`src/rtl/cpu_boot_pkg.sv`:
```
// -----------------------------------------------------------------------------
// cpu_boot_pkg
// Shared definitions for the CPU boot sequencer slice.
//   - boot_state_t : sequencer FSM states
//   - TGT_*        : target memory indices used on in_sel
//   - sel_w()      : width of the target-select field for a given target count
// No ports (package).
// -----------------------------------------------------------------------------
package cpu_boot_pkg;

    typedef enum logic [2:0] {
        S_IDLE,
        S_LOAD,
        S_RUN,
        S_DONE,
        S_ERR
    } boot_state_t;

    localparam int TGT_REGBANK = 0;
    localparam int TGT_INSTMEM = 1;
    localparam int TGT_DATAMEM = 2;

    // A single target still needs a one-bit select so the port never collapses.
    function automatic int sel_w(input int n);
        return (n <= 1) ? 1 : $clog2(n);
    endfunction

endpackage

```
`src/rtl/cpu_boot_addr_ctr.sv`:
```
// -----------------------------------------------------------------------------
// cpu_boot_addr_ctr
// Word-address counter for one target memory, with overflow detection.
// Ports:
//   clk      in   system clock
//   rst      in   asynchronous active-high reset
//   i_clear  in   restart the counter at address 0 (new load session)
//   i_inc    in   a word was written at o_addr; advance
//   o_addr   out  address the next word for this target will use
//   o_full   out  all 2**ADDR_W addresses have been written this session
// -----------------------------------------------------------------------------
module cpu_boot_addr_ctr #(
    parameter int ADDR_W = 8
) (
    input  logic              clk,
    input  logic              rst,
    input  logic              i_clear,
    input  logic              i_inc,
    output logic [ADDR_W-1:0] o_addr,
    output logic              o_full
);

    logic [ADDR_W-1:0] r_addr;
    logic              r_full;

    // The address wraps back to zero after the last location; r_full remembers
    // that the wrap happened so a further write can be flagged as overflow.
    always_ff @(posedge clk or posedge rst) begin
        if (rst) begin
            r_addr <= '0;
            r_full <= 1'b0;
        end else if (i_clear) begin
            r_addr <= '0;
            r_full <= 1'b0;
        end else if (i_inc) begin
            if (r_addr == {ADDR_W{1'b1}}) begin
                r_full <= 1'b1;
            end
            r_addr <= r_addr + 1'b1;
        end
    end

    assign o_addr = r_addr;
    assign o_full = r_full;

endmodule

```
`src/rtl/cpu_boot_sequencer.sv`:
```
// -----------------------------------------------------------------------------
// cpu_boot_sequencer
// Loads the CPU's target memories from a word stream while the CPU is held,
// then releases the CPU for RUN_CYCLES cycles and reports done or err.
// Optional feature macro: CPU_BOOT_CHECKSUM_EN -- the in_last word becomes a
// checksum (sum of all earlier data words) instead of a data word.
// Ports:
//   clk_CPU, rst_CPU        clock / async active-high reset
//   start                   begin a load session (IDLE/DONE/ERR only)
//   in_valid/in_ready       stream handshake (ready only in LOAD)
//   in_data/in_sel/in_last  stream word, target index, end-of-session marker
//   wr_en/wr_addr/wr_data   registered write port, wr_en one-hot per target
//   cpu_run                 CPU enable during RUN
//   cycle_cnt               RUN cycles elapsed
//   done / err              run finished / session aborted
// -----------------------------------------------------------------------------
module cpu_boot_sequencer
    import cpu_boot_pkg::*;
#(
    parameter  int DATA_W     = 32,
    parameter  int ADDR_W     = 8,
    parameter  int N_TARGETS  = 3,
    parameter  int RUN_CYCLES = 20,
    localparam int SEL_W      = sel_w(N_TARGETS)
) (
    input  logic                 clk_CPU,
    input  logic                 rst_CPU,
    input  logic                 start,
    input  logic                 in_valid,
    output logic                 in_ready,
    input  logic [DATA_W-1:0]    in_data,
    input  logic [SEL_W-1:0]     in_sel,
    input  logic                 in_last,
    output logic [N_TARGETS-1:0] wr_en,
    output logic [ADDR_W-1:0]    wr_addr,
    output logic [DATA_W-1:0]    wr_data,
    output logic                 cpu_run,
    output logic [31:0]          cycle_cnt,
    output logic                 done,
    output logic                 err
);

    boot_state_t          r_state;
    boot_state_t          w_nextState;
    logic                 w_clear;
    logic                 w_write;
    logic                 w_selOk;
    logic                 w_tgtFull;
    logic [N_TARGETS-1:0] w_selOneHot;
    logic [N_TARGETS-1:0] w_ctrInc;
    logic [N_TARGETS-1:0] w_ctrFull;
    logic [ADDR_W-1:0]    w_ctrAddr [N_TARGETS];
    logic [ADDR_W-1:0]    w_selAddr;

    logic [N_TARGETS-1:0] r_wrEn;
    logic [ADDR_W-1:0]    r_wrAddr;
    logic [DATA_W-1:0]    r_wrData;
    logic [31:0]          r_cycleCnt;
`ifdef CPU_BOOT_CHECKSUM_EN
    logic [DATA_W-1:0]    r_sum;
`endif

    // One independent address counter per target memory.
    assign w_ctrInc = w_write ? w_selOneHot : '0;

    for (genvar g = 0; g < N_TARGETS; g++) begin : g_ctr
        cpu_boot_addr_ctr #(.ADDR_W(ADDR_W)) u_ctr (
            .clk     (clk_CPU),
            .rst     (rst_CPU),
            .i_clear (w_clear),
            .i_inc   (w_ctrInc[g]),
            .o_addr  (w_ctrAddr[g]),
            .o_full  (w_ctrFull[g])
        );
    end

    // Decode in_sel into a one-hot and pick that target's counter state.
    // An out-of-range select leaves the one-hot empty, which marks it invalid.
    always_comb begin
        w_selOneHot = '0;
        w_selAddr   = '0;
        w_tgtFull   = 1'b0;
        for (int i = 0; i < N_TARGETS; i++) begin
            if (int'(in_sel) == i) begin
                w_selOneHot[i] = 1'b1;
                w_selAddr      = w_ctrAddr[i];
                w_tgtFull      = w_ctrFull[i];
            end
        end
    end

    assign w_selOk = |w_selOneHot;

    // FSM state register.
    always_ff @(posedge clk_CPU or posedge rst_CPU) begin
        if (rst_CPU) begin
            r_state <= S_IDLE;
        end else begin
            r_state <= w_nextState;
        end
    end

    // Next-state logic. Words are only consumed in LOAD, so in_valid elsewhere
    // (including alongside start) has no effect. A bad select or a write past
    // the target's depth aborts the session without writing.
    always_comb begin
        w_nextState = r_state;
        w_clear     = 1'b0;
        w_write     = 1'b0;
        case (r_state)
            S_IDLE, S_DONE, S_ERR: begin
                if (start) begin
                    w_nextState = S_LOAD;
                    w_clear     = 1'b1;
                end
            end
            S_LOAD: begin
                if (in_valid) begin
`ifdef CPU_BOOT_CHECKSUM_EN
                    if (in_last) begin
                        w_nextState = (in_data == r_sum) ? S_RUN : S_ERR;
                    end else if (!w_selOk || w_tgtFull) begin
                        w_nextState = S_ERR;
                    end else begin
                        w_write = 1'b1;
                    end
`else
                    if (!w_selOk || w_tgtFull) begin
                        w_nextState = S_ERR;
                    end else begin
                        w_write = 1'b1;
                        if (in_last) begin
                            w_nextState = S_RUN;
                        end
                    end
`endif
                end
            end
            S_RUN: begin
                if (r_cycleCnt == 32'(RUN_CYCLES - 1)) begin
                    w_nextState = S_DONE;
                end
            end
            default: w_nextState = S_IDLE;
        endcase
    end

    // Registered write port and run cycle counter. Address/data hold their
    // last value between writes; only wr_en pulses.
    always_ff @(posedge clk_CPU or posedge rst_CPU) begin
        if (rst_CPU) begin
            r_wrEn     <= '0;
            r_wrAddr   <= '0;
            r_wrData   <= '0;
            r_cycleCnt <= '0;
        end else begin
            r_wrEn <= w_write ? w_selOneHot : '0;
            if (w_write) begin
                r_wrAddr <= w_selAddr;
                r_wrData <= in_data;
            end
            if (w_clear) begin
                r_cycleCnt <= '0;
            end else if (r_state == S_RUN) begin
                r_cycleCnt <= r_cycleCnt + 32'd1;
            end
        end
    end

`ifdef CPU_BOOT_CHECKSUM_EN
    // Running sum of every data word written this session; the checksum word
    // itself is never written, so it is never added.
    always_ff @(posedge clk_CPU or posedge rst_CPU) begin
        if (rst_CPU) begin
            r_sum <= '0;
        end else if (w_clear) begin
            r_sum <= '0;
        end else if (w_write) begin
            r_sum <= r_sum + in_data;
        end
    end
`endif

    assign in_ready  = (r_state == S_LOAD);
    assign cpu_run   = (r_state == S_RUN);
    assign done      = (r_state == S_DONE);
    assign err       = (r_state == S_ERR);
    assign wr_en     = r_wrEn;
    assign wr_addr   = r_wrAddr;
    assign wr_data   = r_wrData;
    assign cycle_cnt = r_cycleCnt;

endmodule

```
`config.mk`:
```
export PLATFORM = ihp-sg13g2
export DESIGN_NAME = cpu_boot_sequencer
export DESIGN_NICKNAME = d
export VERILOG_FILES = /design/src/rtl/cpu_boot_pkg.sv /design/src/rtl/cpu_boot_addr_ctr.sv /design/src/rtl/cpu_boot_sequencer.sv
export SDC_FILE = /design/constraint.sdc
export NUM_CORES = 1
export LEC_CHECK = 0
export BUFFER_PORTS_ARGS = -buffer_cell sg13g2_buf_2
export CORE_UTILIZATION = 45
export DETAILED_ROUTE_END_ITERATION = 6
export GPL_ROUTABILITY_DRIVEN = 0
export PLACE_DENSITY = 0.69
export RECOVER_POWER = 50
export SETUP_SLACK_MARGIN = 0.4
export SLEW_MARGIN = 20
export SYNTH_ARGS = -nofsm -noshare
export SYNTH_HDL_FRONTEND = slang
export SYNTH_SLANG_ARGS = --single-unit
```
`constraint.sdc`:
```
create_clock -name clk_CPU -period 2.4 [get_ports clk_CPU]
set_input_delay 0 -clock clk_CPU [delete_from_list [all_inputs] [get_ports clk_CPU]]
set_output_delay 0 -clock clk_CPU [all_outputs]
set_load 0.01 [all_outputs]
```
; Word level (Yosys, flattened, before mapping)
; Index checks and enable logic that the tools add are counted.
[totals]
word_cells = 84
input_bits = 39
ff_bits = 105
out_inout_bits = 79
[op_classes]
n_eq_ne = 14
n_mux = 38
n_reduce_logical = 17
n_addsub = 4
[ops]
columns = cell, n
row1 = $mux W8, 9
row2 = $mux W32, 2
row3 = $add A32 B1 Y32 const B, 1
row4 = $eq A32 B5 Y1 const B, 1
row5 = $add A8 B1 Y8 const B, 3
row6 = $eq A8 B8 Y1 const B, 3
row7 = $mux W1, 20
row8 = $mux W3, 6
row9 = $reduce_bool A2 Y1, 7
row10 = $pmux W3 S3, 1
row11 = $eq A3 B2 Y1 const B, 2
row12 = $reduce_and A2 Y1, 3
row13 = $reduce_or A3 Y1, 2
row14 = $eq A2 B2 Y1 const B, 2
row15 = $ne A2 B2 Y1 const B, 2
row16 = $reduce_and A4 Y1, 1
row17 = $eq A3 B1 Y1 const B, 1
row18 = $eq A3 B3 Y1 const B, 1
row19 = $logic_not A3 Y1, 1
row20 = $ne A3 B1 Y1 const B, 1
row21 = $logic_not A2 Y1, 1
row22 = $ne A2 B1 Y1 const B, 1
row23 = $logic_not A1 Y1, 1
row24 = $logic_or A1 B1 Y1, 1

; Longest topological paths before layout
; Gate-level depths: netlist of run 1.
[logic_depth]
ltp_word = 11
ltp_mapped = 8
mapped_depth_nobuf = 5

; Hierarchy
; Synthesis of run 1 repeated with hierarchy kept, for this count alone.
[unflattened]
cells_unflattened = 486
hier_area_um2 = 9249.5
[by_module_without_submodules]
columns = mod, n_inst, area_per_inst_um2, seq_area_each_um2, cells_per_inst
row1 = cpu_boot_sequencer, 1, 6838.2, 3821.1, 357
row2 = cpu_boot_addr_ctr, 3, 803.8, 440.9, 43

; Worst setup path after synthesis of run 1
; Ideal clock, no wire load.
[synth_timing]
kind = register -> register
startpoint = register r_cycleCnt[16], in the netlist cycle_cnt[16]
endpoint = register r_cycleCnt[28], in the netlist cycle_cnt[28]
n_path_buf = 2
slack_ns = 1.151
t_required_ns = 2.278
path_stages_with_launch = 8
arrival_time_ns = 1.127
synth_period_minus_slack_ns = 1.249
setup_ns = 0.122
path_cell_list = dfrbpq_1 buf_1 and4_1 and3_1 nand4_1 buf_2 nor3_1 mux2_1
[synth_between]
elab_chain_cells = 3
[synth_rtl]
columns = item, line_no
row1 = start: declaration, cpu_boot_sequencer.sv:58  ; logic [31:0] r_cycleCnt;
row2 = start signal: assignment, cpu_boot_sequencer.sv:165  ; r_cycleCnt <= r_cycleCnt + 32'd1;
row3 = $add A32 B1 Y32, cpu_boot_sequencer.sv:165
row4 = $mux W32, cpu_boot_sequencer.sv:164  ; end else if (r_state == S_RUN) begin
row5 = $mux W32, cpu_boot_sequencer.sv:162  ; if (w_clear) begin
; Every way passes these cells. The select of a mux whose other input is x is not followed.
; A chain may end at the register's enable or synchronous reset.

; Worst setup path after layout of run 1
[layout_timing]
startpoint = register r_state[1]
endpoint = register r_cycleCnt[25], in the netlist cycle_cnt[25]
[layout_between]
elab_chain_cells = 4
word_cells_on_any_way = 8
classes_between = eq/ne: 3 / mux: 2 / reduce/logical: 3
[layout_rtl]
columns = item, line_no
row1 = start: declaration, cpu_boot_sequencer.sv:43  ; boot_state_t r_state;
row2 = start signal: assignment, cpu_boot_sequencer.sv:99  ; r_state <= w_nextState;
row3 = "$eq A3 B2 Y1, or another cell as far along", cpu_boot_sequencer.sv:110  ; case (r_state)
row4 = $reduce_or A3 Y1, cpu_boot_sequencer.sv:110
row5 = $mux W1, cpu_boot_sequencer.sv:110
row6 = $mux W32 or $reduce_bool A2 Y1 (tied branches), --
; Parallel ways exist; a longest one is shown, timed or not.

==> results of run 1 <==
==> area by class of cell <==
cell class,count,area share [%]
sequential,105,44.9
multi-input combinational,318,31.1
timing repair buffer,198,16.4
clock buffer,17,6.55
inverter,14,0.666
clock inverter,7,0.333
==> worst max path at each step <==
stage | endpoint | slack [ns] | depth (start not counted)
floorplan | cycle_cnt[28]$_DFFE_PP0P_ | 1.15 | 7
global placement | cycle_cnt[30]$_DFFE_PP0P_ | 0.86 | 6
detailed placement | cycle_cnt[25]$_DFFE_PP0P_ | 0.78 | 6
CTS | cycle_cnt[25]$_DFFE_PP0P_ | 0.77 | 6
global route | cycle_cnt[30]$_DFFE_PP0P_ | 0.62 | 6
finish | cycle_cnt[25]$_DFFE_PP0P_ | 0.77 | 6
==> kinds of logic (layout without fill, tap and decap cells) <==
group	after synthesis	in the layout	share of synthesized area, %
and+or+nand+nor	192	192	19.8
DFF	105	105	56.8
muxes	47	47	9.42
AOI/OAI and AO/OA	46	46	4.83
buffers and inverters	43	236	3.83
xor gates and xnor gates	33	33	5.29
==> cells in the mapped netlist <==
master	count
buf_4	5
nand2_1	28
or3_1	9
xnor2_1	9
nor4_1	10
buf_1	11
a21o_1	2
nor3_1	9
and3_1	4
and2_1	8
nor2_1	59
nor4_2	4
nand3b_1	9
xor2_1	24
dfrbpq_1	105
mux2_1	47
nor2b_1	5
nor3_2	1
and4_1	3
o21ai_1	17
or2_1	2
nand3_1	15
a22oi_1	7
inv_1	14
nand2b_1	6
a21oi_1	20
buf_2	13
nand4_1	20
==> registers in the layout, indices dropped and copies added, names as in the netlist <==
signal / cells
cycle_cnt: 32
wr_data: 32
g_ctr.u_ctr.o_addr: 24
wr_addr: 8
g_ctr.u_ctr.o_full: 3
r_state: 3
wr_en: 3
==> where the power goes <==
part / switching [W] / internal (W)
Sequential: 0.000152 / 0.00292
Combinational: 0.000490 / 0.000463
Clock: 0.000500 / 0.00101
==> through the flow <==
step                      std cells  utilization [%]  worst slack [ns]  instance area [sq um]  power, W
after floorplan                 466                -              1.15                   9050   0.00364
after global placement          598             51.5             0.856                  10200   0.00405
after detailed placement        598             51.5             0.783                  10200   0.00407
after CTS                       659             58.5             0.769                  11600   0.00563
after global routing            659             58.0             0.623                  11400   0.00576
final                           659             58.0             0.768                  11400   0.00553
==> layout by cell type (no fill, tap or decap), drive strengths merged, types with 6 or more instances in the layout <==
cell type	synthesis	layout
a22oi	7	7
nand2	28	28
nand4	20	20
nor4	14	14
xor2	24	24
nor3	10	10
nand2b	6	6
and2	8	8
or3	9	9
mux2	47	47
xnor2	9	9
dfrbpq	105	105
dlygate4sd3	0	37
o21ai	17	17
a21oi	20	20
nor2	59	59
nand3b	9	9
nand3	15	15
inv	14	21
buf	29	178
==> routing by layer <==
| layer | vias up | routed length (microns) |
|---|---|---|
| Metal3 | 69 | 8030 |
| Metal1 | 2074 | - |
| Metal4 | 2 | 386 |
| Metal2 | 1884 | 9860 |
| Metal5 | - | 7 |
==> worst max-delay path, cell delays in order (launching register included) <==
cell and delay (ns):
dfrbpq_1 0.24, nand2b_1 0.14, nor4_1 0.25, nand4_1 0.42, buf_1 0.22, or3_1 0.17
a21oi_1 0.07
==> timing repair <==
action                                 CTS  global route
setup buffers                            0             0
endpoints found under the hold margin   37             0
hold buffers                            37             0
==> impl_metrics.tcl, run 1 <==
set metrics [dict create \
    synthCells 466 \
    synth-seq-area-share_pct 56.8 \
    vias 4029 \
    grt_start_max_net_pins 17 \
    grt_use_metal4_pct 0 \
    ys_ff_latch 105 \
    min-delay-start "in_sel[1]" \
    path_clk_slew_ns 0.03 \
    ys_warn_count 1 \
    cp_max_fo 8 \
    wire_per_inst_microns 27.8 \
    yosysTopAreaCellShare_pct 56.8 \
    netlist_top_cells_area "dfrbpq_1, mux2_1, nor2_1, xor2_1, nand4_1" \
    worstPathArrival_ns 1.79 \
    grt_use_metal2_pct 20.8 \
    clk_latency_ns 0.30 \
    drv_fanout 1 \
    rsz0062_at_grt "no" \
    setup_viol 0 \
    syn_to_final_growth_pct 26.4 \
    top_usage_layer "Metal2" \
    antenna_found_initial 0 \
    drv_cap 0 \
    layout.nets 693 \
    taps 0 \
    dp_hpwl_microns 13400 \
    dieWidth_microns 177 \
    root_buffer "buf_8" \
    crit_required_ns 2.56 \
    die_area_sq_um 31300 \
    p_per_area_nw_per_um2 483 \
    ant_nets 0 \
    status "finished with violations" \
    worst_pin_slew_ns 0.410 \
    synth_nets 505 \
    whs_endpoint "g_ctr[0].u_ctr.o_addr[2]$_DFFE_PP0P_" \
    r2r_end "cycle_cnt[25]$_DFFE_PP0P_" \
    hp-class "primary input to flip-flop" \
    multi_input_area_sq_um 3560 \
    cts_buffers 17 \
    critPathLaunch "r_state[1]$_DFFE_PP0P_" \
    hold_slack_ns 0.0590 \
    die_h_microns 177 \
    grt_pass1_wl_microns 28500 \
    htree_levels 4 \
    netlist_area_sq_um 9050 \
    hold_viol 0 \
    drive_above_1_share_pct 12.0 \
    n_fill_cell 1042 \
    core-area_sq_um 19700 \
    drt_pass1_iterations 4 \
    ff_latch_area_sq_um 5140 \
    fmax_mhz 613 \
    finalCritPeriodShare_pct 68.0 \
    min_path_cells 5 \
    io_pins 118 \
    grt_use_metal3_pct 12.3 \
    violations "fanout limit" \
    worstReg2RegStart "r_state[1]$_DFFE_PP0P_" \
    endpoint_kind "flip-flop" \
    num_rows 37 \
    grt_pass1_vias 4127 \
    cts_tree "done" \
    vias_per_cell 6.11 \
    cts_resized 0 \
    critPathKind "flip-flop to flip-flop" \
    setup-tns-final_ns 0 \
    synth_cell_types 28 \
    slew_headroom_pct 83.6 \
    ir_drop_v 0.00626 \
    clock_skew_ns 0.0173 \
    grt_overflow_total 0 \
    cp-start-kind "flip-flop" \
    clockBufferDepth 2 \
    drcViolationCount 0 \
    antennaDiodeCount 0 \
    maxSlewViolCount 0 \
    synth_area_per_cell_sq_um 19.4 \
    track_usage_pct 8.04 \
    first_iter_violations 265 \
    leakage_nw 594 \
    cts_sinks 105 \
    start_util_pct 45.9 \
    port_buffers 117 \
    synth_top_area_cell "dfrbpq_1" \
    routed_wl_microns 18300 \
    period_needed_ns 1.63 \
    ff2ff_setup_slack_ns 0.77 \
    r2r_cells 6 \
]
Note: power is estimated with default switching activity, not from simulation.
==> run 2: changes to the inputs <==
Settings changed: PLACE_DENSITY 0.69 to 0.72.
Clock period 2.4 ns to 1.37 ns, I/O delays scaled along.
==> run 2 against run 1 <==
Against the previous run: the run still ends with fanout limit unresolved; sequential share of layout area down 6.0 points; cell count up 17%; wire length up 17%; via count up 13%; total power up 93%; largest cell class unchanged.
==> impl_metrics.tcl, run 2 (synthesized netlist as in run 1, its figures left out) <==
set metrics [dict create \
    multi_input_area_sq_um 3790 \
    antennaDiodeCount 0 \
    period_needed_ns 1.30 \
    layout.nets 797 \
    ff_latch_area_sq_um 5180 \
    start_util_pct 45.9 \
    vias_per_cell 5.92 \
    drcViolationCount 0 \
    htree_levels 4 \
    r2r_cells 10 \
    drive_above_1_share_pct 30.2 \
    endpoint_kind "flip-flop" \
    grt_pass1_vias 4625 \
    crit_required_ns 1.54 \
    fmax_mhz 767 \
    port_buffers 117 \
    n_fill_cell 887 \
    drv_fanout 1 \
    ant_nets 0 \
    dp_hpwl_microns 14100 \
    vias 4566 \
    layout_common_cells "buf_1, buf_2, dfrbpq_1" \
    cp-start-kind "flip-flop" \
    stdcell_area_sq_um 13300 \
    num_rows 37 \
    min-delay-start "in_sel[0]" \
    drv_cap 0 \
    maxSlewViolCount 0 \
    hold_slack_ns 0.0839 \
    slew_headroom_pct 89.3 \
    finalCritPeriodShare_pct 95.2 \
    routed_wl_microns 21500 \
    hold_viol 0 \
    min_path_cells 5 \
    root_buffer "buf_8" \
    placed_area_sq_um 10500 \
    cts_sinks 105 \
    wl_metal2_microns 12100 \
    die_h_microns 177 \
    cts_tree "done" \
    cp_max_fo 8 \
    mostFrequentLayoutCell "buf_1" \
    worst_pin_slew_ns 0.269 \
    hp-class "primary input to flip-flop" \
    p_per_area_nw_per_um2 803 \
    status "finished with violations" \
    drt_pass1_iterations 5 \
    critPathLaunch "r_state[1]$_DFFE_PP0P_" \
    clk_latency_ns 0.29 \
    ir_drop_v 0.0148 \
    grt_start_max_net_pins 17 \
    grt_pass1_wl_microns 33000 \
    violations "fanout limit" \
    setup-tns-final_ns 0 \
    setup_viol 0 \
    dieWidth_microns 177 \
    critPathKind "flip-flop to flip-flop" \
    top_layer_used "Metal4" \
    wire_per_inst_microns 27.9 \
    leakage_nw 528 \
    die_area_sq_um 31300 \
    clock_skew_ns 0.00679 \
    core-area_sq_um 19700 \
    taps 0 \
    metal3_length_microns 8700 \
    worstPathArrival_ns 1.48 \
    worstReg2RegStart "r_state[1]$_DFFE_PP0P_" \
    grt_overflow_total 0 \
    first_iter_violations 342 \
    io_pins 118 \
    track_usage_pct 9.27 \
    syn_to_final_growth_pct 47.1 \
    antenna_found_initial 0 \
    cts_buffers 17 \
    wl_metal4_microns 725 \
    clockBufferDepth 2 \
    rsz0062_at_grt "yes" \
    path_clk_slew_ns 0.03 \
]
-- run 2: cell count changes in the layout (fill, tap and decap cells not counted), sizes merged --
cell,previous run,this run
buf,178,292
dlygate4sd3,37,35
-- run 2: worst paths after layout --
check / to / slack (ns)
worst max-delay path: wr_data[16]$_DFFE_PP0P_ / 0.07
max in group asynchronous: r_state[0]$_DFFE_PP0P_ / 0.83
worst max register to register: wr_data[16]$_DFFE_PP0P_ / 0.07
worst min register to register: wr_addr[3]$_DFFE_PP0P_ / 0.30
min in group asynchronous: cycle_cnt[29]$_DFFE_PP0P_ / 0.21
worst min-delay path: g_ctr[2].u_ctr.o_addr[5]$_DFFE_PP0P_ / 0.08
-- run 2: area by class of cell --
cell class / count / area share, %
Sequential cell: 105 / 38.9
Multi-Input combinational cell: 318 / 28.4
Timing Repair Buffer: 302 / 25.7
Clock buffer: 25 / 6.06
Inverter: 14 / 0.586
Clock inverter: 7 / 0.286
-- run 2: stage by stage --
stage | utilization, % | total power (W) | instances | setup slack (ns)
floorplan | - | 0.00652 | 466 | 0.210
global placement | 53.4 | 0.00724 | 618 | 0.0547
CTS | 65.7 | 0.0105 | 755 | 0.194
finish | 67.5 | 0.0107 | 771 | 0.0654
detailed placement | 53.4 | 0.00730 | 618 | 0.0511
global route | 67.5 | 0.0111 | 771 | 0.00874
-- run 2: metal layers --
metal	track usage [%]	vias up
Metal5	0	-
Metal4	0.174	0
Metal2	25.2	2136
Metal1	-	2304
Metal3	13.1	126
-- run 2: where the power goes --
group,internal (W),switching [W]
combinational,0.00146,0.00111
clock,0.00183,0.000898
sequential,0.00513,0.000269
-- run 2: critical path, stage by stage (launching register included) --
cell and delay, ns:
dfrbpq_2 0.20, buf_1 0.07, nand2b_2 0.13, buf_8 0.10, buf_8 0.07, nor3_2 0.11
buf_8 0.12, buf_8 0.08, buf_16 0.07, buf_16 0.07, mux2_1 0.16
-- run 2: timing repair --
| item | in CTS | in global routing |
|---|---|---|
| hold buffers | 35 | 0 |
| setup endpoints to repair | 105 | 106 |
| pin swaps | 31 | 20 |
| setup buffers | 70 | 16 |
| resized for setup | 80 | 46 |
| endpoints found under the hold margin | 35 | 0 |
==> run 3: changes to the inputs <==
Settings changed: CORE_MARGIN set to 24, REMOVE_ABC_BUFFERS set to 1.
==> run 3 against run 2 <==
Against the previous run: the flow still finishes with violations (fanout limit); die area up 15%; clock power down 3%; count of clock-buffer cells in the layout down 8; first-iteration DRC count up 7.3%; utilization up 4.5 points; setup slack worse by 0.017 ns; via count up 2.6%; sequential power about the same; sequential share of layout area down 1.7 points; cell count unchanged; hold slack worse by 0.057 ns; critical endpoint is now cycle_cnt[31]$_DFFE_PP0P_.
==> impl_metrics.tcl, run 3 (synthesized netlist as in run 1, its figures left out) <==
set metrics [dict create \
    status "finished with violations" \
    violations "fanout limit" \
    layout_common_cells "buf_1, buf_2, dfrbpq_1" \
    dieWidth_microns 190 \
    cts_tree "done" \
    root_buffer "buf_8" \
    r2r_cells 7 \
    grt_pass1_wl_microns 33400 \
    start_util_pct 47.0 \
    setup_viol 0 \
    dp_cells 627 \
    wl_metal4_microns 953 \
    wire_per_inst_microns 30.5 \
    grt_overflow_total 0 \
    antennaDiodeCount 0 \
    finalCritPeriodShare_pct 96.5 \
    track_usage_pct 8.11 \
    core-area_sq_um 19300 \
    critPathLaunch "cycle_cnt[7]$_DFFE_PP0P_" \
    endpoint_kind "flip-flop" \
    cts_sinks 105 \
    worstPathArrival_ns 1.49 \
    metal3_length_microns 9280 \
    vias 4683 \
    p_per_area_nw_per_um2 812 \
    clockBufferDepth 2 \
    routed_wl_microns 23500 \
    ir_drop_v 0.00771 \
    rsz0062_at_grt "yes" \
    taps 0 \
    ant_nets 0 \
    port_buffers 117 \
    fmax_mhz 757 \
    vias_per_cell 6.07 \
    drive_above_1_share_pct 32.6 \
    crit_required_ns 1.54 \
    leakage_nw 488 \
    critPathKind "flip-flop to flip-flop" \
    path_cells "nand4_1 > nor3_1 > nand4_1 > buf_4 > buf_1 > or3_1 > a21oi_1" \
    hold_slack_ns 0.0265 \
    mostFrequentLayoutCell "buf_1" \
    syn_to_final_growth_pct 53.3 \
    hp-class "primary input to async pin" \
    drcViolationCount 0 \
    first_iter_violations 367 \
    clock_skew_ns 0.00623 \
    grt_pass1_vias 4628 \
    drv_fanout 1 \
    clk_latency_ns 0.30 \
    r2r_end "cycle_cnt[31]$_DFFE_PP0P_" \
    num_rows 36 \
    cp-start-kind "flip-flop" \
    die_h_microns 190 \
    max_stage_delay_ns 0.23 \
    period_needed_ns 1.32 \
    grt_start_max_net_pins 17 \
    cp-endpoint "cycle_cnt[31]$_DFFE_PP0P_" \
    io_pins 118 \
    totalPowerFinal_w 0.0113 \
    cp_max_fo 6 \
    wl_metal2_microns 13300 \
    cts_buffers 17 \
    slew_headroom_pct 90.0 \
    path_clk_slew_ns 0.03 \
    layout.nets 805 \
    antenna_found_initial 0 \
    crit_top_cell "nand4_1" \
    drv_cap 0 \
    n_fill_cell 775 \
    dp_hpwl_microns 14400 \
    worstReg2RegStart "cycle_cnt[7]$_DFFE_PP0P_" \
    maxSlewViolCount 0 \
    worst_pin_slew_ns 0.251 \
    die_area_sq_um 36000 \
    drt_pass1_iterations 5 \
    cpMaxStageDelayCell "nand4_1" \
    final_cells 771 \
    hold_viol 0 \
    ff2ff_setup_slack_ns 0.05 \
    htree_levels 4 \
]
run 3: changes by cell type in the layout (fill, tap and decap cells not counted), moves of 4 or more:
cell and change:
buf_1 -10, dfrbpq_2 -8, nor4_1 -5, nor2_1 -11, buf_8 +17, a21oi_1 -4
nor4_2 +5, buf_16 +6, buf_4 -6, dfrbpq_1 +8, nor2_2 +11, buf_2 -8
a21oi_2 +4
run 3: worst min path at each step:
| stage | from | to | slack (ns) | depth (start not counted) |
|---|---|---|---|---|
| after floorplan | in_sel[0] | wr_en[2]$_DFF_PP0_ | 0.08 | 1 |
| after global placement | in_data[11] | wr_data[11]$_DFFE_PP0P_ | 0.19 | 2 |
| after detailed placement | in_data[7] | wr_data[7]$_DFFE_PP0P_ | 0.19 | 2 |
| after CTS | rst_CPU | wr_data[3]$_DFFE_PP0P_ | 0.03 | 2 |
| after global routing | rst_CPU | wr_data[3]$_DFFE_PP0P_ | 0.01 | 2 |
| final | rst_CPU | wr_data[3]$_DFFE_PP0P_ | 0.03 | 2 |
run 3: power breakdown:
part	internal (W)	switching (W)	total, W
logic	0.00193	0.00127	0.00319
registers	0.00513	0.000280	0.00541
clock network	0.00176	0.000899	0.00266
total	0.00882	0.00244	0.0113
run 3: what timing repair did:
item	4_1_cts	5_1_grt
setup endpoints to repair	103	109
setup buffers	54	30
pin swaps	38	43
hold endpoints to repair	37	0
gates resized for setup	119	93
hold buffers	36	0
run 3: critical path: cells and delay by family (launching register included):
kind / cells / cell delay (ns)
and+or+nand+nor: 4 / 0.69
buffers and inverters: 2 / 0.23
DFF: 1 / 0.19
AOI/OAI and AO/OA: 1 / 0.07
run 3: routing by layer:
metal / track usage, % / up-vias / share of wire (%)
Metal1: - / 2302 / -
Metal4: 0.0492 / 0 / 4.1
Metal2: 21.9 / 2236 / 56
Metal5: 0 / - / 0
Metal3: 11.6 / 145 / 39
run 3: final cells by class:
type	count	area, sq um	share of cell area (%)
sequential	105	5170	37.2
multi-input combinational	318	3910	28.2
inverter	14	76.2	0.549
clock inverter	7	38.1	0.275
clock buffer	17	749	5.40
timing repair buffer	310	3940	28.4
run 3: through the flow:
| stage | utilization, % | setup slack [ns] | TNS, ns | area (sq um) |
|---|---|---|---|---|
| after floorplan | - | -0.746 | -122.15 | 8780 |
| after global placement | 54.3 | 0.0745 | 0 | 10500 |
| after detailed placement | 54.3 | -0.0242 | -0.0389 | 10500 |
| after CTS | 68.1 | 0.172 | 0 | 13100 |
| after global routing | 72.0 | -0.0623 | -0.246 | 13900 |
| final | 72.0 | 0.0485 | 0 | 13900 |
